## src/rtl/tdm_rx_ctrl.sv

```systemverilog
`timescale 1ns/1ps
`default_nettype none
// ============================================================================
// Module : tdm_rx_ctrl
// Sequencer and channel unloader for the 8 x 32-bit TDM deserializer.
// Rev    : 1.0
// ============================================================================
module tdm_rx_ctrl #(
   parameter int TIMEOUT     = 4096,
   parameter int RESTART_CYC = 16,
   parameter int LOCK_FRAMES = 2,
   parameter int CNT_W       = 8
) (
   input  logic             clk,
   input  logic             rstn,
   input  logic             run,
   input  logic [7:0]       cfg_patt,
   input  logic [7:0]       cfg_mask,
   output logic             des_enable,
   output logic [7:0]       des_patt,
   output logic [7:0]       des_mask,
   input  logic             des_valid,
   input  logic [255:0]     des_pdata,
   output logic             ch_valid,
   input  logic             ch_ready,
   output logic [2:0]       ch_idx,
   output logic [31:0]      ch_data,
   output logic             ch_last,
   output logic             locked,
   output logic             lost,
   output logic [CNT_W-1:0] overrun_cnt
);

   localparam int TMR_MAX = (TIMEOUT > RESTART_CYC) ? TIMEOUT : RESTART_CYC;
   localparam int TMR_W   = $clog2(TMR_MAX);
   localparam int FCNT_W  = $clog2(LOCK_FRAMES + 1);

   localparam logic [TMR_W-1:0]  TMO_LAST = TMR_W'(TIMEOUT - 1);
   localparam logic [TMR_W-1:0]  RST_LAST = TMR_W'(RESTART_CYC - 1);
   localparam logic [FCNT_W-1:0] LOCK_N   = FCNT_W'(LOCK_FRAMES);

   typedef enum logic [1:0] {
      S_IDLE    = 2'd0,
      S_ARM     = 2'd1,
      S_LOCKED  = 2'd2,
      S_RECOVER = 2'd3
   } state_t;

   state_t             state_q, state_d;
   logic [TMR_W-1:0]   tmr_q, tmr_d;
   logic [FCNT_W-1:0]  fcnt_q, fcnt_d;
   logic [7:0]         patt_q, patt_d;
   logic [7:0]         mask_q, mask_d;
   logic               lost_q, lost_d;
   logic [255:0]       buf_q, buf_d;
   logic               vld_q, vld_d;
   logic [2:0]         idx_q, idx_d;
   logic [CNT_W-1:0]   ovr_q, ovr_d;

   logic               w_active;
   logic               w_timeout;
   logic               w_beat;
   logic               w_free;
   logic [FCNT_W-1:0]  w_fcnt_inc;
   logic [2:0]         w_sel;

   assign w_active   = (state_q == S_ARM) || (state_q == S_LOCKED);
   assign w_timeout  = w_active && !des_valid && (tmr_q == TMO_LAST);
   assign w_beat     = vld_q && ch_ready;
   // A frame can land either into an empty buffer or on the final beat of the current one.
   assign w_free     = !vld_q || (w_beat && (idx_q == 3'd7));
   assign w_fcnt_inc = fcnt_q + 1'b1;

   always_comb begin
      state_d = state_q;
      tmr_d   = tmr_q + 1'b1;
      fcnt_d  = fcnt_q;
      patt_d  = patt_q;
      mask_d  = mask_q;
      lost_d  = 1'b0;
      buf_d   = buf_q;
      vld_d   = vld_q;
      idx_d   = idx_q;
      ovr_d   = ovr_q;

      if (w_beat) begin
         idx_d = idx_q + 3'd1;
         if (idx_q == 3'd7) begin
            vld_d = 1'b0;
         end
      end

      if ((state_q == S_LOCKED) && des_valid) begin
         if (w_free) begin
            buf_d = des_pdata;
            vld_d = 1'b1;
            idx_d = 3'd0;
         end else if (ovr_q != {CNT_W{1'b1}}) begin
            ovr_d = ovr_q + 1'b1;
         end
      end

      if (w_active && des_valid) begin
         tmr_d = '0;
      end

      case (state_q)
         S_IDLE: begin
            tmr_d = '0;
            if (run) begin
               patt_d  = cfg_patt;
               mask_d  = cfg_mask;
               fcnt_d  = '0;
               state_d = S_ARM;
            end
         end
         S_ARM: begin
            if (des_valid) begin
               fcnt_d = w_fcnt_inc;
               if (w_fcnt_inc == LOCK_N) begin
                  state_d = S_LOCKED;
                  tmr_d   = '0;
               end
            end else if (w_timeout) begin
               state_d = S_RECOVER;
               tmr_d   = '0;
            end
         end
         S_LOCKED: begin
            if (w_timeout) begin
               state_d = S_RECOVER;
               tmr_d   = '0;
               lost_d  = 1'b1;
            end
         end
         S_RECOVER: begin
            if (tmr_q == RST_LAST) begin
               state_d = S_ARM;
               fcnt_d  = '0;
               tmr_d   = '0;
            end
         end
         default: begin
            state_d = S_IDLE;
            tmr_d   = '0;
         end
      endcase

      // Stopping overrides everything except the overrun history.
      if (!run) begin
         state_d = S_IDLE;
         tmr_d   = '0;
         lost_d  = 1'b0;
         buf_d   = buf_q;
         vld_d   = 1'b0;
         idx_d   = 3'd0;
         ovr_d   = ovr_q;
      end
   end

   always_ff @(posedge clk or negedge rstn) begin
      if (!rstn) begin
         state_q <= S_IDLE;
         tmr_q   <= '0;
         fcnt_q  <= '0;
         patt_q  <= '0;
         mask_q  <= '0;
         lost_q  <= 1'b0;
         buf_q   <= '0;
         vld_q   <= 1'b0;
         idx_q   <= '0;
         ovr_q   <= '0;
      end else begin
         state_q <= state_d;
         tmr_q   <= tmr_d;
         fcnt_q  <= fcnt_d;
         patt_q  <= patt_d;
         mask_q  <= mask_d;
         lost_q  <= lost_d;
         buf_q   <= buf_d;
         vld_q   <= vld_d;
         idx_q   <= idx_d;
         ovr_q   <= ovr_d;
      end
   end

   // CH1 occupies the top word of the frame.
   assign w_sel       = 3'd7 - idx_q;
   assign ch_data     = buf_q[{w_sel, 5'd0} +: 32];
   assign ch_valid    = vld_q;
   assign ch_idx      = idx_q;
   assign ch_last     = vld_q && (idx_q == 3'd7);
   assign des_enable  = w_active;
   assign des_patt    = patt_q;
   assign des_mask    = mask_q;
   assign locked      = (state_q == S_LOCKED);
   assign lost        = lost_q;
   assign overrun_cnt = ovr_q;

endmodule
`default_nettype wire
```

## config.mk

```make
export PLATFORM = asap7
export DESIGN_NAME = tdm_rx_ctrl
export DESIGN_NICKNAME = d
export VERILOG_FILES = /design/src/rtl/tdm_rx_ctrl.sv
export SDC_FILE = /design/constraint.sdc
export NUM_CORES = 1
export LEC_CHECK = 0
export BUFFER_PORTS_ARGS = -buffer_cell BUFx2_ASAP7_75t_R
export CAP_MARGIN = 10
export CORE_AREA = 1 1 21.4 23.6
export CORNER = BC
export DETAILED_ROUTE_END_ITERATION = 10
export DIE_AREA = 0 0 22.4 24.6
export HOLD_SLACK_MARGIN = 10.0
export PLACE_DENSITY = 0.83
export REMOVE_ABC_BUFFERS = 1
export SYNTH_ARGS = -nofsm -noshare
export SYNTH_HDL_FRONTEND = slang
export SYNTH_SLANG_ARGS = --single-unit
```

## constraint.sdc

```tcl
# times in ps, capacitances in fF
create_clock -name clk -period 300 [get_ports clk]
set_input_delay 15 -clock clk [delete_from_list [all_inputs] [get_ports clk]]
set_output_delay 15 -clock clk [all_outputs]
set_load 1 [all_outputs]
```

==> results of run 1 <==
==> Yosys cell counts <==
| library cell | number |
|---|---|
| AO21x1 | 340 |
| DFFASRHQNx1 | 301 |
| NOR2x1 | 183 |
| INVx1 | 166 |
| AND3x1 | 141 |
| NAND2x1 | 110 |
| BUFx2 | 99 |
| OA211x2 | 98 |
| OR3x1 | 43 |
| OA21x2 | 39 |
| BUFx6f | 14 |
| BUFx3 | 13 |
| OR4x1 | 8 |
| OR2x2 | 7 |
| AND2x2 | 6 |
| OAI21x1 | 6 |
| AOI21x1 | 5 |
| XNOR2x2 | 4 |
| AND4x1 | 3 |
| XOR2x2 | 3 |
| INVx2 | 2 |
| OR5x1 | 2 |
| AND2x4 | 1 |
| AND5x1 | 1 |
| AO31x2 | 1 |
| BUFx4f | 1 |
| MAJx2 | 1 |
| OR4x2 | 1 |
| TIEHIx1 | 1 |
==> where the power goes <==
part	total, mW	switching (mW)	leakage [nW]	internal, mW
registers	2.98	0.493	34.4	2.49
clock network	1.15	0.567	6.51	0.587
logic	3.28	1.31	139	1.97
==> registers in the layout (all words and copies together), names as in the netlist <==
register	count
ch_idx	3
state_q	2
tmr_q	12
des_patt	8
ch_valid	1
lost	1
fcnt_q	2
buf_q	256
des_mask	8
overrun_cnt	8
==> metrics by stage <==
step                setup TNS, ps  total power, mW  hold slack, ps  cells
floorplan                 -233272             4.79           -1.90   1773
global placement                0             5.19            29.7   2319
detailed placement              0             5.23            30.0   2319
CTS                             0             6.84           -35.9   2820
global route                -36.2             7.57           -10.1   3387
finish                       -262             7.42           -8.23   3387
==> final cells by class <==
| type | instances | area [µm²] |
|---|---|---|
| fill | 1524 | 112 |
| tie | 301 | 13.2 |
| tap | 166 | 4.84 |
| sequential | 301 | 114 |
| clock inverter | 5 | 0.583 |
| inverter | 168 | 7.39 |
| timing repair buffer | 1419 | 105 |
| clock buffer | 24 | 6.15 |
| multi-input combinational | 1003 | 92.6 |
==> cells in the final DEF, fill, tap and decap left out, types with 2 or more instances in the layout <==
| cell type | count |
|---|---|
| AO21x1 | 340 |
| INVx1 | 165 |
| OA21x2 | 39 |
| OR4x1 | 8 |
| BUFx3 | 22 |
| AND4x1 | 2 |
| AND2x2 | 6 |
| OAI21x1 | 6 |
| OR3x1 | 43 |
| OA211x2 | 98 |
| AND3x1 | 141 |
| NOR2x1 | 183 |
| BUFx16f | 14 |
| OR5x1 | 2 |
| XNOR2x2 | 4 |
| DFFASRHQNx1 | 301 |
| NAND2x1 | 109 |
| BUFx6f | 18 |
| TIEHIx1 | 301 |
| INVx3 | 3 |
| BUFx2 | 1377 |
| BUFx12 | 2 |
| AOI21x1 | 5 |
| XOR2x2 | 3 |
| INVx2 | 3 |
| OR2x2 | 7 |
| BUFx8 | 7 |
==> timing repair <==
item	4_1_cts	5_1_grt
hold buffers	472	565
pin swaps	0	18
hold endpoints to repair	381	284
setup buffers	0	2
endpoints found under the setup margin	14	29
==> worst register-to-register path, stage by stage, from the launching register on <==
cell         delay (ps)
DFFASRHQNx1          50
BUFx3                25
BUFx3                17
NOR2x1               10
AO31x2               24
BUFx6f               29
AND3x1              117
BUFx2                16
AO21x1               12
==> worst paths after layout <==
kind / startpoint / to / slack [ps] / cells past startpoint
min in group asynchronous: rstn / buf_q[63]$_DFFE_PN0P_ / 10 / 6
setup reg to reg: ch_idx[1]$_DFF_PN0_ / buf_q[26]$_DFFE_PN0P_ / -14 / 8
setup / recovery: ch_idx[1]$_DFF_PN0_ / ch_data[24] / -17 / 6
hold / removal: des_pdata[104] / buf_q[104]$_DFFE_PN0P_ / -8 / 5
max in group asynchronous: rstn / buf_q[39]$_DFFE_PN0P_ / 182 / 7
hold reg to reg: overrun_cnt[2]$_DFFE_PN0P_ / overrun_cnt[2]$_DFFE_PN0P_ / 45 / 1
==> logic make-up (layout without fill, tap and decap cells) <==
family                   after synthesis  in the layout
AO/OA/AOI/OAI                        489            489
XOR/XNOR                               7              7
adder cells (fa/ha/maj)                1              1
buffers and inverters                295           1616
flip-flops                           301            301
other                                  1            301
AND/OR/NAND/NOR                      506            506
==> layer usage <==
| layer | part of all wire | GRT usage |
|---|---|---|
| M2 | 0.26 | 0.301 |
| M4 | 0.16 | 0.0358 |
| M5 | 0.049 | 0.0289 |
| M7 | 0 | 0 |
| M3 | 0.53 | 0.280 |
| M6 | 0 | 0 |
==> metrics.md, run 1 <==
| Metric | Value |
|---|---|
| Post-Place Worst Slack | around 50 ps |
| Port Buffer Count | between 300 and 400 |
| DRC errors left | 0 |
| Post-synth top area cell | DFFASRHQNx1 |
| Adder-cell share of the synthesized area | 0.000584 |
| Critical Path AT | between 300 and 400 ps |
| Post-DRT Antenna Nets | 0 |
| Via count | 23700 |
| Top delay family on crit path | buffers and inverters |
| Final worst slack | -16.8 ps |
| I/O Pins | about 340 |
| Core box area | ~460 µm² |
| Num CTS Buffers | 17 |
| Hold_ws | -8.23 ps |
| Worst-path clk slew | 14 ps |
| Via/cell ratio | approximately 7 |
| Yosys cell types | 29 |
| Num Clock Sinks | ~300 |
| Min-delay worst type | in2reg |
| Max-cap violations | 0 |
| Simple logic cell fraction of the synthesized area | 0.199 |
| Syn Std Cell Area | 225 µm² |
| Die Footprint | between 500 and 600 µm² |
| DRT Wirelength | roughly 8.0 mm |
| M2 wire length | just over 2 mm |
| Row count | between 80 and 90 |
| Seq cells post-synth | about 300 |
| Initial DRT Pass Iterations | 6 |
| Routability Congestion | 0.579 |
| Slowest CP cell | DFFASRHQNx1 |
| Fmax | approximately 3.2 GHz |
| CTS tree | done |
| Post-synth top area share | 0.508 |
| Post-synthesis sequential area ratio | 0.508 |
| Drt wl/cell | around 2.4 µm |
| Number of global-route vias before repair | ~19000 |
| Clock H-tree levels | 1 |
| Wire length on M3 | between 4 and 5 mm |
| DIE HEIGHT | between 20 and 25 µm |
| Synth warn | 1 |
| Minimum clock period after layout | 317 ps |
| Area overhead of the layout relative to synthesis | 53.3% |
| End-of-flow core utilization | 0.755 |
| CP Launch Type | register |
| Pwr per Cell Area | 21500 nW/µm² |
| Final period util | 1.06 |
| Layout Nets | 3488 |
| Static Leak | approximately 180 nW |
| Dpl hpwl | 3.66 mm |
| CP Data Required Time | between 200 and 300 ps |
| Final Hold Fails | 66 |
| Worst-path fanout max | 56 |
| Xor/xnor share of the synthesized area | 0.00500 |
| Syn Inst Count | between 1500 and 2000 |
| Max Clock Skew | between 8 and 9 ps |
| Outcome | finished, violations left |
| Top post-synthesis cells by area | DFFASRHQNx1, AO21x1, NOR2x1 |
| Crit-path cells | BUFx3 -> BUFx6f -> OA211x2 -> OR3x1 -> OA21x2 -> BUFx2 |
| Routed wl M4 | 1.30 mm |
| Fin area | 344 µm² |
| Die width | about 22 µm |
| CTS max path bufs | 3 |
| Drt first-iter violations | ~720 |
| IR drop worst, VDD | 11.0 mV |
| Compound-Gate Fraction of Synth Area | 0.208 |
| Max incr delay on CP | between 40 and 50 ps |
| Synth Area per Inst | 0.140 µm² |
| Initial Utilization | 0.492 |
| DP Area | about 260 µm² |
| Slew @ Worst Pin | approximately 260 ps |
| Share of cells above drive strength 1 | 0.501 |
| # setup viols final | 42 |
| Largest net degree at the start of global routing | ~110 |
| Main combinational cell family by area after synthesis | compound AO/OA/AOI/OAI gates |
| Clock network latency to the later pin of the worst-skew pair | about 70 ps |
| Clock Tree Root | BUFx8 |
| Fin. max-slew vios | 0 |
| Slew headroom | 0.197 |
| CP Capture Type | output pin |
| First-pass GRT wire length | around 9.6 mm |
| Overall Global Routing Usage | 0.132 |
| Crit path buffers/inverters | 3 |
| Crit Path Class | reg2out |
| Failing checks | hold timing, setup timing |
| GRT Residual Overflow | 0 |
| Antenna cells | 0 |
No activity file was read; power rests on OpenSTA's default activity.
==> run 2, diff against run 1 <==
--- a/config.mk
+++ b/config.mk
@@ -7,10 +7,11 @@
 export LEC_CHECK = 0
 export BUFFER_PORTS_ARGS = -buffer_cell BUFx2_ASAP7_75t_R
 export CAP_MARGIN = 10
-export CORE_AREA = 1 1 21.4 23.6
+export CORE_AREA = 1.5 1.5 21.9 24.1
 export CORNER = BC
 export DETAILED_ROUTE_END_ITERATION = 10
-export DIE_AREA = 0 0 22.4 24.6
+export DIE_AREA = 0 0 23.4 25.6
+export GPL_TIMING_DRIVEN = 0
 export HOLD_SLACK_MARGIN = 10.0
 export PLACE_DENSITY = 0.83
 export REMOVE_ABC_BUFFERS = 1
==> metrics.md, run 2 (synthesis results as in run 1) <==
| Metric | Value |
|---|---|
| Crit-path cells | BUFx3 -> BUFx12 -> INVx13 -> BUFx16f -> OA211x2 -> AO21x1 -> OA21x2 -> BUFx2 (was BUFx3 -> BUFx6f -> OA211x2 -> OR3x1 -> OA21x2 -> BUFx2) |
| M2 Usage GRT | 0.279 (was 0.301) |
| End-of-flow core utilization | 0.786 (was 0.755) |
| Failing checks | hold timing, setup timing (unchanged) |
| Die width | 23.4 µm (was 22.4 µm) |
| Slowest CP cell | DFFASRHQNx1 (unchanged) |
| Share of cells above drive strength 1 | 0.519 (was 0.501) |
| Final period util | 1.02 (was 1.06) |
| Worst-path clk slew | 18 ps (was 14 ps) |
| Via/cell ratio | 7.24 (was 7.01) |
| Critical Path AT | 290 ps (was 302 ps) |
| Area occupied by multi-input gates | 94.4 µm² (was 92.6 µm²) |
| Number of flip-flops in the largest register | 256 (unchanged) |
| Post-DRT Antenna Nets | 0 (unchanged) |
| Outcome | finished, violations left (unchanged) |
| Max incr delay on CP | 44 ps (was 50 ps) |
| Num CTS Buffers | 17 (unchanged) |
| IR drop worst, VDD | 14.6 mV (was 11.0 mV) |
| Core box area | 456 µm² (unchanged) |
| Clock H-tree levels | 1 (unchanged) |
| Static Leak | 205 nW (was 180 nW) |
| Min-delay worst type | in2reg (unchanged) |
| CTS max path bufs | 3 (unchanged) |
| Most frequent cells in the layout | BUFx2, AO21x1, DFFASRHQNx1, TIEHIx1 (was BUFx2, AO21x1, DFFASRHQNx1, TIEHIx1, NOR2x1) |
| Via count | 25100 (was 23700) |
| Slew headroom | 0.109 (was 0.197) |
| Row count | 83 (unchanged) |
| Final Hold Fails | 74 (was 66) |
| DRC errors left | 0 (unchanged) |
| Dpl hpwl | 3.91 mm (was 3.66 mm) |
| Num Clock Sinks | 301 (unchanged) |
| DIE HEIGHT | 25.6 µm (was 24.6 µm) |
| Die Footprint | 599 µm² (was 551 µm²) |
| Area overhead of the layout relative to synthesis | 59.6% (was 53.3%) |
| Final worst slack | -4.89 ps (was -16.8 ps) |
| I/O Pins | 341 (unchanged) |
| Pwr per Cell Area | 20700 nW/µm² (was 21500 nW/µm²) |
| CP Data Required Time | 285 ps (about the same) |
| Drt first-iter violations | 947 (was 722) |
| Minimum clock period after layout | 305 ps (was 317 ps) |
| Leading cell type in the layout, fill and taps excluded | BUFx2 (unchanged) |
| Port Buffer Count | 340 (unchanged) |
| Initial DRT Pass Iterations | 4 (was 6) |
| Routability Congestion | 0.566 (was 0.579) |
| Max Clock Skew | 7.71 ps (was 8.72 ps) |
| Antenna cells | 0 (unchanged) |
| Fmax | 3.28 GHz (was 3.16 GHz) |
| Largest net degree at the start of global routing | 104 (was 106) |
| First-pass GRT wire length | 10.4 mm (was 9.63 mm) |
| Top reg by flops | buf_q (unchanged) |
| Crit Path Class | reg2out (unchanged) |
| Fill cell count | 1410 (was 1524) |
| Overall Global Routing Usage | 0.133 (was 0.132) |
| Top delay family on crit path | compound AO/OA/AOI/OAI gates (was buffers and inverters) |
| Worst-path fanout max | 37 (was 56) |
| Post-Place Worst Slack | -150 ps (was 49.9 ps) |
| CP Launch Type | register (unchanged) |
| GRT Residual Overflow | 0 (unchanged) |
| Hold_ws | -17.2 ps (was -8.23 ps) |
| CTS tree | done (unchanged) |
| Max-cap violations | 0 (unchanged) |
| Crit path buffers/inverters | 5 (was 3) |
| # setup viols final | 9 (was 42) |
| Reg area | 114 µm² (unchanged) |
| M4 usage | 0.0398 (was 0.0358) |
| GR Util M3 | 0.290 (was 0.280) |
| Drt wl/cell | 2.63 µm (was 2.36 µm) |
| Largest regs | buf_q (256), tmr_q (12) (unchanged) |
| Number of global-route vias before repair | 19200 (was 18700) |
| Slew @ Worst Pin | 285 ps (was 257 ps) |
| Grt peak-use layer | M3 (was M2) |
| CP Capture Type | output pin (unchanged) |
| Initial Utilization | 0.492 (unchanged) |
| R2R Setup Slk | -2 ps (was -14 ps) |
| DRT Wirelength | 9.13 mm (was 7.99 mm) |
| Clock Tree Root | BUFx8 (unchanged) |
| Clock network latency to the later pin of the worst-skew pair | 69 ps (about the same) |
| Layout Nets | 3572 (was 3488) |
| Fin. max-slew vios | 0 (unchanged) |
-- run 2: cell types whose count changed in the layout (fill, tap and decap cells not counted), sizes merged --
cell / before / now
INV: 173 / 175
AND2: 7 / 10
CKINVDC: 0 / 1
AND4: 3 / 4
NAND2: 110 / 111
BUF: 1443 / 1519
-- run 2: where the power goes --
part | total [mW] | leakage, nW | switching [mW] | internal, mW
sequential | 3.00 | 34.4 | 0.510 | 2.49
combinational | 3.26 | 164 | 1.33 | 1.92
clock | 1.15 | 6.44 | 0.570 | 0.577
total | 7.40 | 205 | 2.41 | 4.99
-- run 2: stage by stage --
step / setup TNS [ps] / cells / hold slack (ps) / instance area, µm² / total power, mW
final: -20.0 / 3471 / -17.2 / 358 / 7.40
after global routing: -141 / 3471 / -18.4 / 358 / 7.54
after CTS: 0 / 2854 / -35.0 / 313 / 6.72
after detailed placement: -24060 / 2314 / 17.6 / 267 / 5.25
after global placement: -334032 / 2279 / 29.7 / 257 / 5.24
after floorplan: -233272 / 1773 / -1.90 / 227 / 4.79
-- run 2: cell type report --
type,instances,share of cell area
clock buffer,22,0.0166
clock inverter,7,0.00248
inverter,168,0.0211
multi-input combinational,1008,0.263
sequential,301,0.318
tap,166,0.0135
tie,301,0.0367
timing repair buffer,1497,0.328
timing repair inverter,1,0.000325
-- run 2: what timing repair did --
action / 4_1_cts / 5_1_grt
cloned: 12 / 5
setup endpoints to repair: 298 / 152
endpoints found under the hold margin: 488 / 247
resized for setup: 33 / 7
setup buffers: 24 / 35
pin swaps: 11 / 8
hold buffers: 478 / 580
-- run 2: layer usage --
metal / routed length (µm) / up-vias
M5: 586 / 6
M3: 4700 / 3310
M6: 3 / 4
M2: 2270 / 12800
M1: - / 8414
M7: 9 / -
M4: 1560 / 553
-- run 2: worst paths after layout --
check | end | cells past startpoint | startpoint
max | ch_data[12] | 8 | ch_idx[0]$_DFF_PN0_
min | buf_q[193]$_DFFE_PN0P_ | 4 | des_pdata[193]
max reg2reg | buf_q[62]$_DFFE_PN0P_ | 9 | state_q[1]$_DFFE_PN0P_
min reg2reg | overrun_cnt[7]$_DFFE_PN0P_ | 1 | overrun_cnt[7]$_DFFE_PN0P_
max in group asynchronous | buf_q[198]$_DFFE_PN0P_ | 8 | rstn
min in group asynchronous | buf_q[72]$_DFFE_PN0P_ | 6 | rstn
-- run 2: worst min-delay path: cells and delay by family --
kind | cells | cell delay [ps]
buffers and inverters | 3 | 35
AOI/OAI and AO/OA | 1 | 15
